<file path="src/rtl/bitstream_sweep_ctrl.sv">
// Sweep sequencer for stochastic-bitstream characterisation: steps the generator x value
// over [x_start..x_end] (wrapping), counting activation ones for len cycles per point.
module bitstream_sweep_ctrl #(
    parameter int X_WIDTH = 8,
    parameter int SETTLE  = 2
) (
    input  logic               clk,
    input  logic               rst,
    input  logic               start,
    input  logic [X_WIDTH-1:0] x_start,
    input  logic [X_WIDTH-1:0] x_end,
    input  logic [15:0]        len,
    output logic               busy,
    output logic [X_WIDTH-1:0] gen_x,
    output logic               gen_clr,
    input  logic               dut_y,
    output logic               result_valid,
    input  logic               result_ready,
    output logic [X_WIDTH-1:0] result_x,
    output logic [16:0]        result_count,
    output logic               done
);

    typedef enum logic [2:0] {
        ST_IDLE,
        ST_LOAD,
        ST_SETTLE,
        ST_RUN,
        ST_HOLD
    } state_t;

    localparam logic [3:0] SETTLE_LAST = (SETTLE > 0) ? 4'(SETTLE - 1) : 4'd0;

    state_t             state_q, state_d;
    logic [X_WIDTH-1:0] cur_x_q, cur_x_d;
    logic [X_WIDTH-1:0] x_end_q, x_end_d;
    logic [16:0]        len_q, len_d;
    logic [16:0]        smp_q, smp_d;
    logic [16:0]        ones_q, ones_d;
    logic [3:0]         settle_q, settle_d;
    logic               done_q, done_d;

    always_comb begin
        state_d  = state_q;
        cur_x_d  = cur_x_q;
        x_end_d  = x_end_q;
        len_d    = len_q;
        smp_d    = smp_q;
        ones_d   = ones_q;
        settle_d = settle_q;
        done_d   = 1'b0;

        case (state_q)
            ST_IDLE: begin
                if (start) begin
                    cur_x_d = x_start;
                    x_end_d = x_end;
                    // len==0 stands for a full 65536-sample bitstream
                    len_d   = (len == 16'd0) ? 17'h10000 : {1'b0, len};
                    state_d = ST_LOAD;
                end
            end
            ST_LOAD: begin
                smp_d    = '0;
                ones_d   = '0;
                settle_d = '0;
                state_d  = (SETTLE == 0) ? ST_RUN : ST_SETTLE;
            end
            ST_SETTLE: begin
                settle_d = settle_q + 4'd1;
                if (settle_q == SETTLE_LAST) begin
                    state_d = ST_RUN;
                end
            end
            ST_RUN: begin
                smp_d  = smp_q + 17'd1;
                ones_d = ones_q + {16'd0, dut_y};
                if (smp_d == len_q) begin
                    state_d = ST_HOLD;
                end
            end
            ST_HOLD: begin
                if (result_ready) begin
                    if (cur_x_q == x_end_q) begin
                        done_d  = 1'b1;
                        state_d = ST_IDLE;
                    end else begin
                        cur_x_d = cur_x_q + 1'b1;
                        state_d = ST_LOAD;
                    end
                end
            end
            default: state_d = ST_IDLE;
        endcase
    end

    always_ff @(posedge clk) begin
        if (rst) begin
            state_q  <= ST_IDLE;
            cur_x_q  <= '0;
            x_end_q  <= '0;
            len_q    <= '0;
            smp_q    <= '0;
            ones_q   <= '0;
            settle_q <= '0;
            done_q   <= 1'b0;
        end else begin
            state_q  <= state_d;
            cur_x_q  <= cur_x_d;
            x_end_q  <= x_end_d;
            len_q    <= len_d;
            smp_q    <= smp_d;
            ones_q   <= ones_d;
            settle_q <= settle_d;
            done_q   <= done_d;
        end
    end

    assign busy         = (state_q != ST_IDLE);
    assign gen_clr      = (state_q == ST_LOAD);
    assign result_valid = (state_q == ST_HOLD);
    assign gen_x        = cur_x_q;
    assign result_x     = cur_x_q;
    assign result_count = ones_q;
    assign done         = done_q;

endmodule

</file>
<file path="config.mk">
export PLATFORM = ihp-sg13g2
export DESIGN_NAME = bitstream_sweep_ctrl
export DESIGN_NICKNAME = d
export VERILOG_FILES = /design/src/rtl/bitstream_sweep_ctrl.sv
export SDC_FILE = /design/constraint.sdc
export NUM_CORES = 1
export LEC_CHECK = 0
export BUFFER_PORTS_ARGS = -buffer_cell sg13g2_buf_4
export CAP_MARGIN = 10
export CORE_UTILIZATION = 49
export CTS_CLUSTER_DIAMETER = 200
export DETAILED_ROUTE_END_ITERATION = 6
export PLACE_DENSITY = 0.68
export SYNTH_ARGS = -nofsm -noshare
export SYNTH_HDL_FRONTEND = slang
export SYNTH_SLANG_ARGS = --single-unit
</file>
<file path="constraint.sdc">
create_clock -name clk -period 3.3 [get_ports clk]
set_input_delay 0.165 -clock clk [delete_from_list [all_inputs] [get_ports clk]]
set_output_delay 0.165 -clock clk [all_outputs]
set_load 0.05 [all_outputs]
</file>
# [Word-level counts from Yosys, hierarchy flattened]
# Cells that the tools add are included.
[op_classes] addsub=4 n_eq_ne=12 mux=15 n_bitwise=2 reduce_logical=10
[op_table] cell="$pmux W17 S2" n=2
[op_table] cell="$mux W8" n=3
[op_table] cell="$add A17 B1 Y17" n=1
[op_table] cell="$add A17 B1 Y17 const B" n=1
[op_table] cell="$eq A17 B17 Y1" n=1
[op_table] cell="$mux W17" n=1
[op_table] cell="$logic_not A16 Y1" n=1
[op_table] cell="$pmux W8 S2" n=1
[op_table] cell="$pmux W3 S5" n=1
[op_table] cell="$mux W3" n=4
[op_table] cell="$add A8 B1 Y8 const B" n=1
[op_table] cell="$eq A8 B8 Y1" n=1
[op_table] cell="$ne A2 B2 Y1 const B" n=4
[op_table] cell="$pmux W4 S2" n=1
[op_table] cell="$reduce_and A4 Y1" n=2
[op_table] cell="$eq A3 B2 Y1 const B" n=2
[op_table] cell="$reduce_bool A2 Y1" n=3
[op_table] cell="$add A4 B1 Y4 const B" n=1
[op_table] cell="$eq A4 B1 Y1 const B" n=1
[op_table] cell="$eq A3 B1 Y1 const B" n=1
[op_table] cell="$eq A3 B3 Y1 const B" n=1
[op_table] cell="$logic_not A3 Y1" n=1
[op_table] cell="$reduce_bool A3 Y1" n=1
[op_table] cell="$reduce_or A3 Y1" n=1
[op_table] cell="other kinds (4)" n=6
[totals] register_bits=75 out_inout_bits=37 word_cells=51

# [Longest topological paths before layout]
# Gate-level depths: netlist of run 1.
[logic_depth] ltp_word=4 mapped_depth=9 ltp_nobuf=6

# [Worst setup path after synthesis of run 1]
# Ideal clock, no wire load.
[synth_timing] path_kind="register -> register" startpoint="register ones_q[1], in the netlist result_count[1]" endpoint="register ones_q[16], in the netlist result_count[16]" setup_time_ns=0.135 arrival_ns=1.350 t_required_ns=3.165 setup_slack_ns=1.815 stages_incl_launch_ff=8 n_path_buf=1 period_less_slack_ns=1.485 path_cell_list="dfrbpq_1 > nand4_1 > or4_1 > buf_1 > nor3_2 > nand3_1 > xor2_1 > nor3_1"
[synth_via] elab_chain_cells=2
[synth_rtl] item="from (decl)" line_no="39" rtl="logic [16:0] ones_q, ones_d;"
[synth_rtl] item="from (signal assigned)" line_no="113" rtl="ones_q <= ones_d;"
[synth_rtl] item="$add A17 B1 Y17" line_no="77" rtl="ones_d = ones_q + {16'd0, dut_y};"
[synth_rtl] item="$pmux W17 S2" line_no="53" rtl="case (state_q)"
# Every way passes these cells.
# A chain may end at the register's enable or synchronous reset.

# [Final worst setup path of run 1]
[layout_timing] startpoint="register smp_q[1]" endpoint="register state_q[2]"
[layout_via] elab_chain_cells=4
[layout_rtl] item="from (decl)" line_no="38" rtl="logic [16:0] smp_q, smp_d;"
[layout_rtl] item="from (signal assigned)" line_no="112" rtl="smp_q <= smp_d;"
[layout_rtl] item="$add A17 B1 Y17" line_no="76" rtl="smp_d = smp_q + 17'd1;"
[layout_rtl] item="$eq A17 B17 Y1" line_no="78" rtl="if (smp_d == len_q) begin"
[layout_rtl] item="$ne A2 B2 Y1 (no line)"
[layout_rtl] item="$reduce_and A4 Y1 (no line)"
[layout_rtl] item="to (signal assigned)" line_no="108" rtl="state_q <= state_d;"
[layout_rtl] item="to (decl)" line_no="34" rtl="state_t state_q, state_d;"
# Every way passes these cells.

==> qor.csv, run 1 <==
stage,metric,value,unit
yosys,sequential cell area fraction in the yosys report,0.430,
drt,DR WL Metal3,7.25,mm
drt,via count,4383,
yosys,Mapped Area,0.00854,mm2
yosys,synthesis-stage register bit count,75,
yosys,Netlist cell types,33,
placed_design,Port Buf Inserts,73,
timing,final setup violation count,0,
setup_path,slowest cell on the critical path,nand4_1,
setup_path,Worst Path Max Fanout,8,
drt,wl on Metal2,8.82,mm
placed_design,placed cells,715,
timing,max-fanout violation count,1,
cells_and_area,share of cells above drive strength 1,0.128,
setup_path,CP required,3.52,ns
yosys,simple-gate share of the synthesized area,0.273,
drt,vias per inst,5.78,
yosys,Ys Warns,1,
die,Tapcells,0,
timing,skew final,0.00696,ns
timing,final hold vios,0,
timing,worst-margin pin slew,0.440,ns
clock_tree,total CTS buffers,17,
drt,Final ANT Viol Nets,0,
timing,fin. max-slew vios,0,
drt,routed wl Metal4,562,um
pwr,Pleak,0.454,uW
yosys,Post-synth top flop,dfrbpq_1,
worst_hold_path,Worst Hold Class,in2reg,
clock_tree,Clock Latency Late Sink,0.34,ns
clock_tree,Root Driver,buf_4,
cells_and_area,Non-Filler Instances,758,
yosys,Post-Synthesis Cells,588,
pwr,power density over the cells,215,mW/mm2
clock_tree,CTS tree,built,
timing,RSZ-0062 raised after global routing,no,
cells_and_area,design area,0.0106,mm2
die,# IOs,74,
clock_tree,clock buffer depth,2,
die,Initial Utilization,0.505,
clock_tree,post-CTS setup repair buffer count,0,
placed_design,post-placement cell area,0.00986,mm2
pwr,total power,2290,uW
cells_and_area,area grow syn2layout,24.5,%
clock_tree,CTS HTree Levels,4,
cells_and_area,"Core Util, Final",0.629,
yosys,compound-cell area share of the yosys netlist,0.165,
drt,DRC viols,0,
die,Die Wd,167,um
job,MaxCap Viol Count,0,
yosys,largest family of logic cells by synthesized area,simple AND/OR/NAND/NOR gates,
outcome,status,"complete, but fails checks",
yosys,multiplexer share of the synthesized area,0.0128,
setup_path,critical setup path kind,reg2reg,
grt,first-pass GRT wire length,27.7,mm
outcome,violated checks,max-fanout violations,
grt,total track usage,0.0841,
setup_path,crit path launch type,flip-flop,
grt,GR Overflow Total,0,
timing,crit path time final,1.86,ns
setup_path,critical path cell sequence,"nand4_1, nor4_2, mux2_1, a22oi_1, and4_2, a21o_1",
drt,initial detailed-routing violation count,247,
timing,fmax,537,MHz
clock_tree,CTS sink cnt,75,
timing,Setup TNS Final,0,ns
setup_path,WP data arrival,2.08,ns
die,Placeable Area,0.0169,mm2
timing,relative slew slack,0.825,
placed_design,Placer Congestion,0.495,
die,Chip Height,167,um
setup_path,CP peak stage delay,0.42,ns
cells_and_area,Antenna Cells,0,
drt,DRT Pass-1 Iters,4,
die,Die Footprint,0.0279,mm2
grt,largest net degree at the start of global routing,17,
yosys,synthesized area per cell,14.5,um2
grt,vias in the first global route,4461,
setup_path,Crit. End Element,flip-flop,
grt,initial antenna violation count,0,
setup_path,WP buf/inv,0,
die,Cell Rows,34,
drt,Wirelength per Cell,21.9,um
timing,period utilisation layout,0.564,
cells_and_area,# nets final,792,
cells_and_area,Fillers,885,
placed_design,HPWL after DPL,12.8,mm
pwr,Peak VDD IR,0.00270,V
yosys,post-synthesis xor/xnor area fraction,0.0425,
setup_path,critical path's top delay family,simple AND/OR/NAND/NOR gates,
drt,"wirelength, routed",16.6,mm
clock_tree,post-cts resize count,0,
clock_tree,Worst-path clk slew,0.03,ns
[worst min-delay path, cell delays in order]
cell and delay [ns]:
buf_4 0.06, nand2_1 0.04, a21oi_1 0.05
[final cells by class]
cell class	instances	area (um2)	share of cell area
Clock buffer	17	392	0.0369
Clock inverter	5	27.2	0.00256
Inverter	17	92.5	0.00871
Multi-Input combinational cell	436	4210	0.396
Sequential cell	75	3670	0.346
Tie cell	75	544	0.0512
Timing Repair Buffer	133	1690	0.159
[layout by cell type, fill, tap and decap left out, types with 16 or more instances in the layout]
cell type      Yosys  final
nand4_1           16     16
nor3_1            30     30
tiehi              1     75
o21ai_1           32     32
xor2_1            17     17
dfrbpq_1          75     75
nand2_1           76     76
nor2_1            57     57
a21o_1            20     20
a22oi_1           18     18
inv_1             17     22
buf_1             46     39
buf_8              3     16
a21oi_1           69     69
dlygate4sd3_1      0     21
buf_4              4     74
[cells in the mapped netlist (all sizes together) (8+ instances only)]
master	n	area, um2
nor3	32	305
nand3	13	118
inv	17	92.5
and4	8	120
a22oi	18	195
nor4	15	196
nand4	16	174
nand2	76	552
buf	59	553
xor2	17	247
a21o	20	254
a21oi	69	626
o21ai	32	290
xnor2	8	116
nor2	57	414
dfrbpq	75	3670
and2	15	136
nand2b	14	127
[final timing paths]
path | startpoint | to | slack, ns | cells past startpoint
worst max-delay path | smp_q[1] | state_q[2] | 1.44 | 6
worst min-delay path | len[10] | len_q[10] | 0.02 | 3
worst max register to register | smp_q[1] | state_q[2] | 1.44 | 6
worst min register to register | x_end_q[2] | x_end_q[2] | 0.31 | 2
[report_power, final]
part | internal, uW | switching [uW]
registers | 1290 | 33.4
clock network | 370 | 247
logic | 143 | 206
[metrics by stage]
stage | hold WS (ns) | setup slack, ns
final | 0.0157 | 1.44
after global routing | 0.00526 | 1.30
after CTS | 0.00330 | 1.45
after global placement | 0.299 | 1.55
after floorplan | 0.254 | 1.82
after detailed placement | 0.304 | 1.47
[metal layers]
metal,GRT usage,share of wire,vias to the layer above
Metal5,0,0,-
Metal4,0.00213,0.034,0
Metal3,0.130,0.44,95
Metal1,-,-,2343
Metal2,0.215,0.53,1945
[state kept, by name (all words and copies together) (netlist names)]
register and flops:
gen_x 8, settle_q 4, done 1, result_count 17, len_q 17, x_end_q 8, smp_q 17, state_q 3
[logic make-up (layout without fill, tap and decap cells)]
kind of cell           count (synthesis)  after routing
XOR/XNOR                              25             25
flip-flops                            75             75
other                                  1             75
buffers and inverters                 76            172
AO/OA/AOI/OAI                        142            142
AND/OR/NAND/NOR                      263            263
multiplexers                           6              6
[repair_timing]
action | 4_1_cts | 5_1_grt
endpoints found under the hold margin | 19 | 3
hold buffers | 18 | 3
setup endpoints to repair | 0 | 0
Note: power is estimated with default switching activity, not from simulation.
==> run 2, diff against run 1 <==
==> constraint.sdc (replaced) <==
create_clock -name clk -period 1.83 [get_ports clk]
set_input_delay 0.0915 -clock clk [delete_from_list [all_inputs] [get_ports clk]]
set_output_delay 0.0915 -clock clk [all_outputs]
set_load 0.05 [all_outputs]
==> qor.csv, run 2 (synthesis results as in run 1) <==
stage,metric,value,unit,change
setup_path,Worst Path Max Fanout,8,,unchanged
timing,worst-margin pin slew,0.365,ns,was 0.440 ns
cells_and_area,design area,0.0108,mm2,was 0.0106 mm2
setup_path,WP data arrival,1.85,ns,was 2.08 ns
placed_design,pre-CTS WS,0.215,ns,was 1.47 ns
timing,final hold vios,0,,unchanged
timing,crit path time final,1.64,ns,was 1.86 ns
pwr,P_sw,893,uW,was 486 uW
clock_tree,Clock Latency Late Sink,0.33,ns,was 0.34 ns
placed_design,HPWL after DPL,12.9,mm,was 12.8 mm
clock_tree,total CTS buffers,17,,unchanged
setup_path,Crit. End Element,flip-flop,,unchanged
placed_design,Placer Congestion,0.501,,was 0.495
job,MaxCap Viol Count,0,,unchanged
pwr,Reg power frac,0.574,,was 0.577
setup_path,critical setup path kind,reg2reg,,unchanged
die,Initial Utilization,0.505,,unchanged
grt,Metal3 Use GR,0.122,,was 0.130
drt,initial detailed-routing violation count,280,,was 247
timing,fmax,611,MHz,was 537 MHz
drt,"wirelength, routed",17.1,mm,was 16.6 mm
drt,Final ANT Viol Nets,0,,unchanged
cells_and_area,# nets final,804,,was 792
die,# IOs,74,,unchanged
grt,GR Overflow Total,0,,unchanged
timing,fin. max-slew vios,0,,unchanged
cells_and_area,most frequent cells in the layout,"nand2_1 (76), dfrbpq_1 (75), tiehi (75)",,unchanged
clock_tree,Root Driver,buf_4,,unchanged
placed_design,post-placement cell area,0.00991,mm2,was 0.00986 mm2
grt,busiest grt layer,Metal2,,unchanged
pwr,Gate power share,0.155,,was 0.153
cells_and_area,Antenna Cells,0,,unchanged
drt,DRC viols,0,,unchanged
timing,Setup TNS Final,0,ns,unchanged
drt,vias per inst,5.88,,was 5.78
die,Tapcells,0,,unchanged
timing,final worst slack,0.193,ns,was 1.44 ns
pwr,Peak VDD IR,0.00526,V,was 0.00270 V
setup_path,"setup slack, reg-to-reg",0.19,ns,was 1.44 ns
setup_path,crit path launch type,flip-flop,,unchanged
pwr,power density over the cells,385,mW/mm2,was 215 mW/mm2
drt,DRT Pass-1 Iters,5,,was 4
worst_hold_path,Worst Hold Class,in2reg,,unchanged
grt,largest net degree at the start of global routing,17,,unchanged
grt,total track usage,0.0856,,was 0.0841
grt,Metal4 GRT Util,0.000982,,was 0.00213
pwr,total power,4140,uW,was 2290 uW
worst_hold_path,Hold Path Stages,3,,unchanged
drt,via count,4526,,"was 4,383"
clock_tree,CTS HTree Levels,4,,unchanged
clock_tree,CTS tree,built,,unchanged
die,Die Footprint,0.0279,mm2,unchanged
pwr,Int Pwr,3250,uW,was 1800 uW
outcome,violated checks,max-fanout violations,,unchanged
timing,RSZ-0062 raised after global routing,no,,unchanged
timing,period utilisation layout,0.894,,was 0.564
setup_path,worst setup path start,smp_q[5],,was smp_q[1]
grt,vias in the first global route,4543,,"was 4,461"
timing,skew final,0.00593,ns,was 0.00696 ns
cells_and_area,"Core Util, Final",0.637,,was 0.629
outcome,status,"complete, but fails checks",,unchanged
grt,initial antenna violation count,0,,unchanged
cells_and_area,share of cells above drive strength 1,0.126,,was 0.128
setup_path,Worst Setup EP,state_q[2],,unchanged
grt,first-pass GRT wire length,28.3,mm,was 27.7 mm
setup_path,r2r worst-path depth,6,,unchanged
clock_tree,clock buffer depth,2,,unchanged
die,Chip Height,167,um,unchanged
clock_tree,Worst-path clk slew,0.04,ns,was 0.03 ns
timing,final setup violation count,0,,unchanged
cells_and_area,"most common cell after layout, fill and taps aside",nand2_1,,unchanged
die,Cell Rows,34,,unchanged
grt,GR Metal2 Demand/Resource,0.233,,was 0.215
placed_design,Port Buf Inserts,73,,unchanged
clock_tree,CTS sink cnt,75,,unchanged
setup_path,CP required,2.05,ns,was 3.52 ns
timing,max-fanout violation count,1,,unchanged
pwr,Pleak,0.445,uW,was 0.454 uW
setup_path,R2R Path End,state_q[2],,unchanged
setup_path,start of the worst register-to-register path,smp_q[5],,was smp_q[1]
drt,Wirelength per Cell,22.2,um,was 21.9 um
pwr,clock power share,0.271,,was 0.270
die,Placeable Area,0.0169,mm2,unchanged
timing,relative slew slack,0.854,,was 0.825
cells_and_area,area grow syn2layout,26.1,%,was 24.5%
die,Die Wd,167,um,unchanged
pwr,Sw Ratio,0.216,,was 0.213
## run 2: cell type report
cell class	count	area, um2
inverters	17	92.5
flip-flops and latches	75	3670
repair buffers	145	1830
multi-input cells	436	4210
clock inverters	5	27.2
fillers	876	6130
tie cells	75	544
clock buffers	17	392
## run 2: through the flow
step,std cells,hold WS [ns]
finish,770,0.0253
detailed placement,721,0.255
global placement,721,0.261
global route,770,0.0213
CTS,770,0.00625
floorplan,662,0.181
## run 2: worst min path at each step
stage	start	endpoint
2_1_floorplan	result_ready	done
3_3_place_gp	result_ready	done
3_5_place_dp	result_ready	done
4_1_cts	rst	settle_q[0]
5_1_grt	x_start[5]	gen_x[5]
6_report	rst	settle_q[0]
## run 2: per-layer routing
| metal | wire length, um | share of wire | vias to the layer above |
|---|---|---|---|
| Metal1 | - | - | 2369 |
| Metal2 | 9300 | 0.54 | 2040 |
| Metal3 | 7190 | 0.42 | 114 |
| Metal4 | 601 | 0.035 | 3 |
| Metal5 | 4 | 0.00023 | - |
## run 2: worst max-delay path, cell delays in order (launching register included)
cell and delay (ns):
dfrbpq_1 0.26, nand4_1 0.32, nor4_2 0.27, mux2_1 0.21, a22oi_1 0.14, and4_2 0.22
a21o_1 0.11
## run 2: power groups by stage
stage / registers (uW) / clock network [uW] / logic (uW)
after global placement: 2400 / 0 / 596
after detailed placement: 2400 / 0 / 603
final: 2380 / 1120 / 642
after global routing: 2390 / 1220 / 707
after floorplan: 2400 / 0 / 397
after CTS: 2380 / 1150 / 641
## run 2: what timing repair did
| action | 4_1_cts | 5_1_grt |
|---|---|---|
| setup buffers | 0 | 0 |
| endpoints found under the hold margin | 26 | 0 |
| resized for setup | 0 | 0 |
| setup endpoints to repair | 0 | 0 |
| hold buffers | 27 | 0 |
==> run 3, diff against run 2 <==
--- a/config.mk
+++ b/config.mk
@@ -7,10 +7,10 @@
 export LEC_CHECK = 0
 export BUFFER_PORTS_ARGS = -buffer_cell sg13g2_buf_4
 export CAP_MARGIN = 10
-export CORE_UTILIZATION = 49
+export CORE_UTILIZATION = 58
 export CTS_CLUSTER_DIAMETER = 200
 export DETAILED_ROUTE_END_ITERATION = 6
-export PLACE_DENSITY = 0.68
+export PLACE_DENSITY = 0.79
 export SYNTH_ARGS = -nofsm -noshare
 export SYNTH_HDL_FRONTEND = slang
 export SYNTH_SLANG_ARGS = --single-unit
==> qor.csv, run 3 (synthesis results as in run 1) <==
stage,metric,value,unit,change
drt,Wirelength per Cell,22.1,um,was 22.2 um
setup_path,Worst Path Max Fanout,8,,unchanged
die,Chip Height,156,um,was 167 um
die,# IOs,74,,unchanged
grt,largest net degree at the start of global routing,17,,unchanged
grt,GR Overflow Total,0,,unchanged
timing,crit path time final,1.61,ns,was 1.64 ns
pwr,P_sw,876,uW,was 893 uW
setup_path,start of the worst register-to-register path,smp_q[5],,unchanged
drt,routed wl Metal4,752,um,was 601 um
die,Initial Utilization,0.602,,was 0.505
grt,first-pass GRT wire length,27.5,mm,was 28.3 mm
drt,DRC viols,0,,unchanged
grt,vias in the first global route,4420,,"was 4,543"
placed_design,HPWL after DPL,12.9,mm,about the same
pwr,power density over the cells,384,mW/mm2,was 385 mW/mm2
clock_tree,Clock Latency Late Sink,0.33,ns,about the same
setup_path,WP data arrival,1.52,ns,was 1.85 ns
pwr,clock power share,0.267,,was 0.271
die,Die Footprint,0.0244,mm2,was 0.0279 mm2
timing,worst-margin pin slew,0.346,ns,was 0.365 ns
cells_and_area,# nets final,802,,was 804
clock_tree,CTS HTree Levels,4,,unchanged
setup_path,R2R Path End,state_q[2],,unchanged
timing,period utilisation layout,0.881,,was 0.894
placed_design,pre-CTS WS,0.258,ns,was 0.215 ns
pwr,Reg power frac,0.577,,was 0.574
placed_design,post-placement cell area,0.00990,mm2,was 0.00991 mm2
clock_tree,Worst-path clk slew,0.04,ns,about the same
cells_and_area,share of cells above drive strength 1,0.128,,was 0.126
setup_path,CP required,1.74,ns,was 2.05 ns
outcome,violated checks,max-fanout violations,,unchanged
drt,"wirelength, routed",17.0,mm,was 17.1 mm
drt,Final ANT Viol Nets,0,,unchanged
clock_tree,CTS sink cnt,75,,unchanged
grt,initial antenna violation count,0,,unchanged
placed_design,Port Buf Inserts,73,,unchanged
timing,final hold vios,0,,unchanged
die,Die Wd,156,um,was 167 um
clock_tree,total CTS buffers,17,,unchanged
timing,fmax,621,MHz,was 611 MHz
setup_path,r2r worst-path depth,6,,unchanged
worst_hold_path,HP Start,x_start[1],,was rst
pwr,Sw Ratio,0.212,,was 0.216
worst_hold_path,Worst Hold Class,in2reg,,unchanged
pwr,Peak VDD IR,0.0154,V,was 0.00526 V
clock_tree,clock buffer depth,2,,unchanged
job,MaxCap Viol Count,0,,unchanged
timing,Setup TNS Final,0,ns,unchanged
cells_and_area,most frequent cells in the layout,"nand2_1 (76), dfrbpq_1 (75), tiehi (75)",,unchanged
timing,Min Hold Slack,0.0324,ns,was 0.0253 ns
drt,initial detailed-routing violation count,275,,was 280
timing,final setup violation count,0,,unchanged
setup_path,Crit. End Element,primary output,,was flip-flop
drt,wl on Metal2,9.37,mm,was 9.30 mm
setup_path,crit path launch type,flip-flop,,unchanged
clock_tree,CTS tree,built,,unchanged
setup_path,critical setup path kind,reg2out,,was reg2reg
grt,total track usage,0.0973,,was 0.0856
outcome,status,"complete, but fails checks",,unchanged
clock_tree,Root Driver,buf_4,,unchanged
cells_and_area,area grow syn2layout,26.0,%,was 26.1%
drt,DRT Pass-1 Iters,4,,was 5
cells_and_area,Antenna Cells,0,,unchanged
cells_and_area,design area,0.0108,mm2,about the same
timing,RSZ-0062 raised after global routing,no,,unchanged
clock_tree,post-cts resize count,0,,unchanged
pwr,Int Pwr,3250,uW,about the same
pwr,Gate power share,0.157,,was 0.155
pwr,Pleak,0.284,uW,was 0.445 uW
drt,via count,4492,,"was 4,526"
setup_path,"setup slack, reg-to-reg",0.22,ns,was 0.19 ns
cells_and_area,"most common cell after layout, fill and taps aside",nand2_1,,unchanged
drt,vias per inst,5.85,,was 5.88
worst_hold_path,Hold Path Stages,4,,was 3
timing,final worst slack,0.218,ns,was 0.193 ns
die,Tapcells,0,,unchanged
timing,skew final,0.00591,ns,was 0.00593 ns
cells_and_area,"Core Util, Final",0.759,,was 0.637
die,Placeable Area,0.0142,mm2,was 0.0169 mm2
timing,fin. max-slew vios,0,,unchanged
drt,DR WL Metal3,6.84,mm,was 7.19 mm
die,Cell Rows,31,,was 34
timing,max-fanout violation count,1,,unchanged
placed_design,Placer Congestion,0.497,,was 0.501
worst_hold_path,Hold Crit Endpoint,gen_x[1],,was settle_q[0]
timing,relative slew slack,0.862,,was 0.854
[run 3: cell types whose count changed in the layout (fill, tap and decap cells not counted)]
cell,previous run,this run
buf_2,0,1
buf_1,45,42
[run 3: per-layer routing]
layer	part of all wire	GRT usage	vias up
Metal4	0.044	0.000747	0
Metal1	-	-	2373
Metal2	0.55	0.263	1983
Metal3	0.40	0.140	136
Metal5	0	0	-
[run 3: critical path: stages (launching register included)]
cell	delay, ns
dfrbpq_1	0.25
buf_1	0.15
nand2b_1	0.25
buf_1	0.18
nor2_1	0.17
buf_4	0.19
[run 3: power by group through the flow]
| stage | clock [uW] | sequential, uW | combinational [uW] |
|---|---|---|---|
| 2_1_floorplan | 0 | 2400 | 397 |
| 3_3_place_gp | 0 | 2400 | 586 |
| 3_5_place_dp | 0 | 2400 | 599 |
| 4_1_cts | 1130 | 2380 | 639 |
| 5_1_grt | 1200 | 2390 | 714 |
| 6_report | 1100 | 2380 | 646 |
[run 3: final cells by class]
type	count	area (um2)
multi-input cells	436	4210
clock buffers	17	392
tie cells	75	544
fillers	625	3420
clock inverters	5	27.2
flip-flops and latches	75	3670
repair buffers	143	1810
inverters	17	92.5
[run 3: metrics by stage]
| step | total power, uW | instances |
|---|---|---|
| after floorplan | 2800 | 662 |
| after global placement | 2990 | 719 |
| after detailed placement | 3000 | 719 |
| after CTS | 4150 | 768 |
| after global routing | 4300 | 768 |
| final | 4130 | 768 |
[run 3: repair_timing]
item / 4_1_cts / 5_1_grt
setup buffers: 0 / 0
hold endpoints to repair: 28 / 0
hold buffers: 27 / 0
[run 3: worst max path at each step]
stage / startpoint / end / slack (ns) / cells after the start
global placement: smp_q[0] / state_q[2] / 0.31 / 7
finish: state_q[2] / gen_clr / 0.22 / 5
global route: state_q[2] / gen_clr / 0.08 / 5
CTS: state_q[2] / gen_clr / 0.21 / 5
floorplan: result_count[1] / result_count[16] / 0.35 / 7
detailed placement: smp_q[5] / state_q[2] / 0.26 / 6
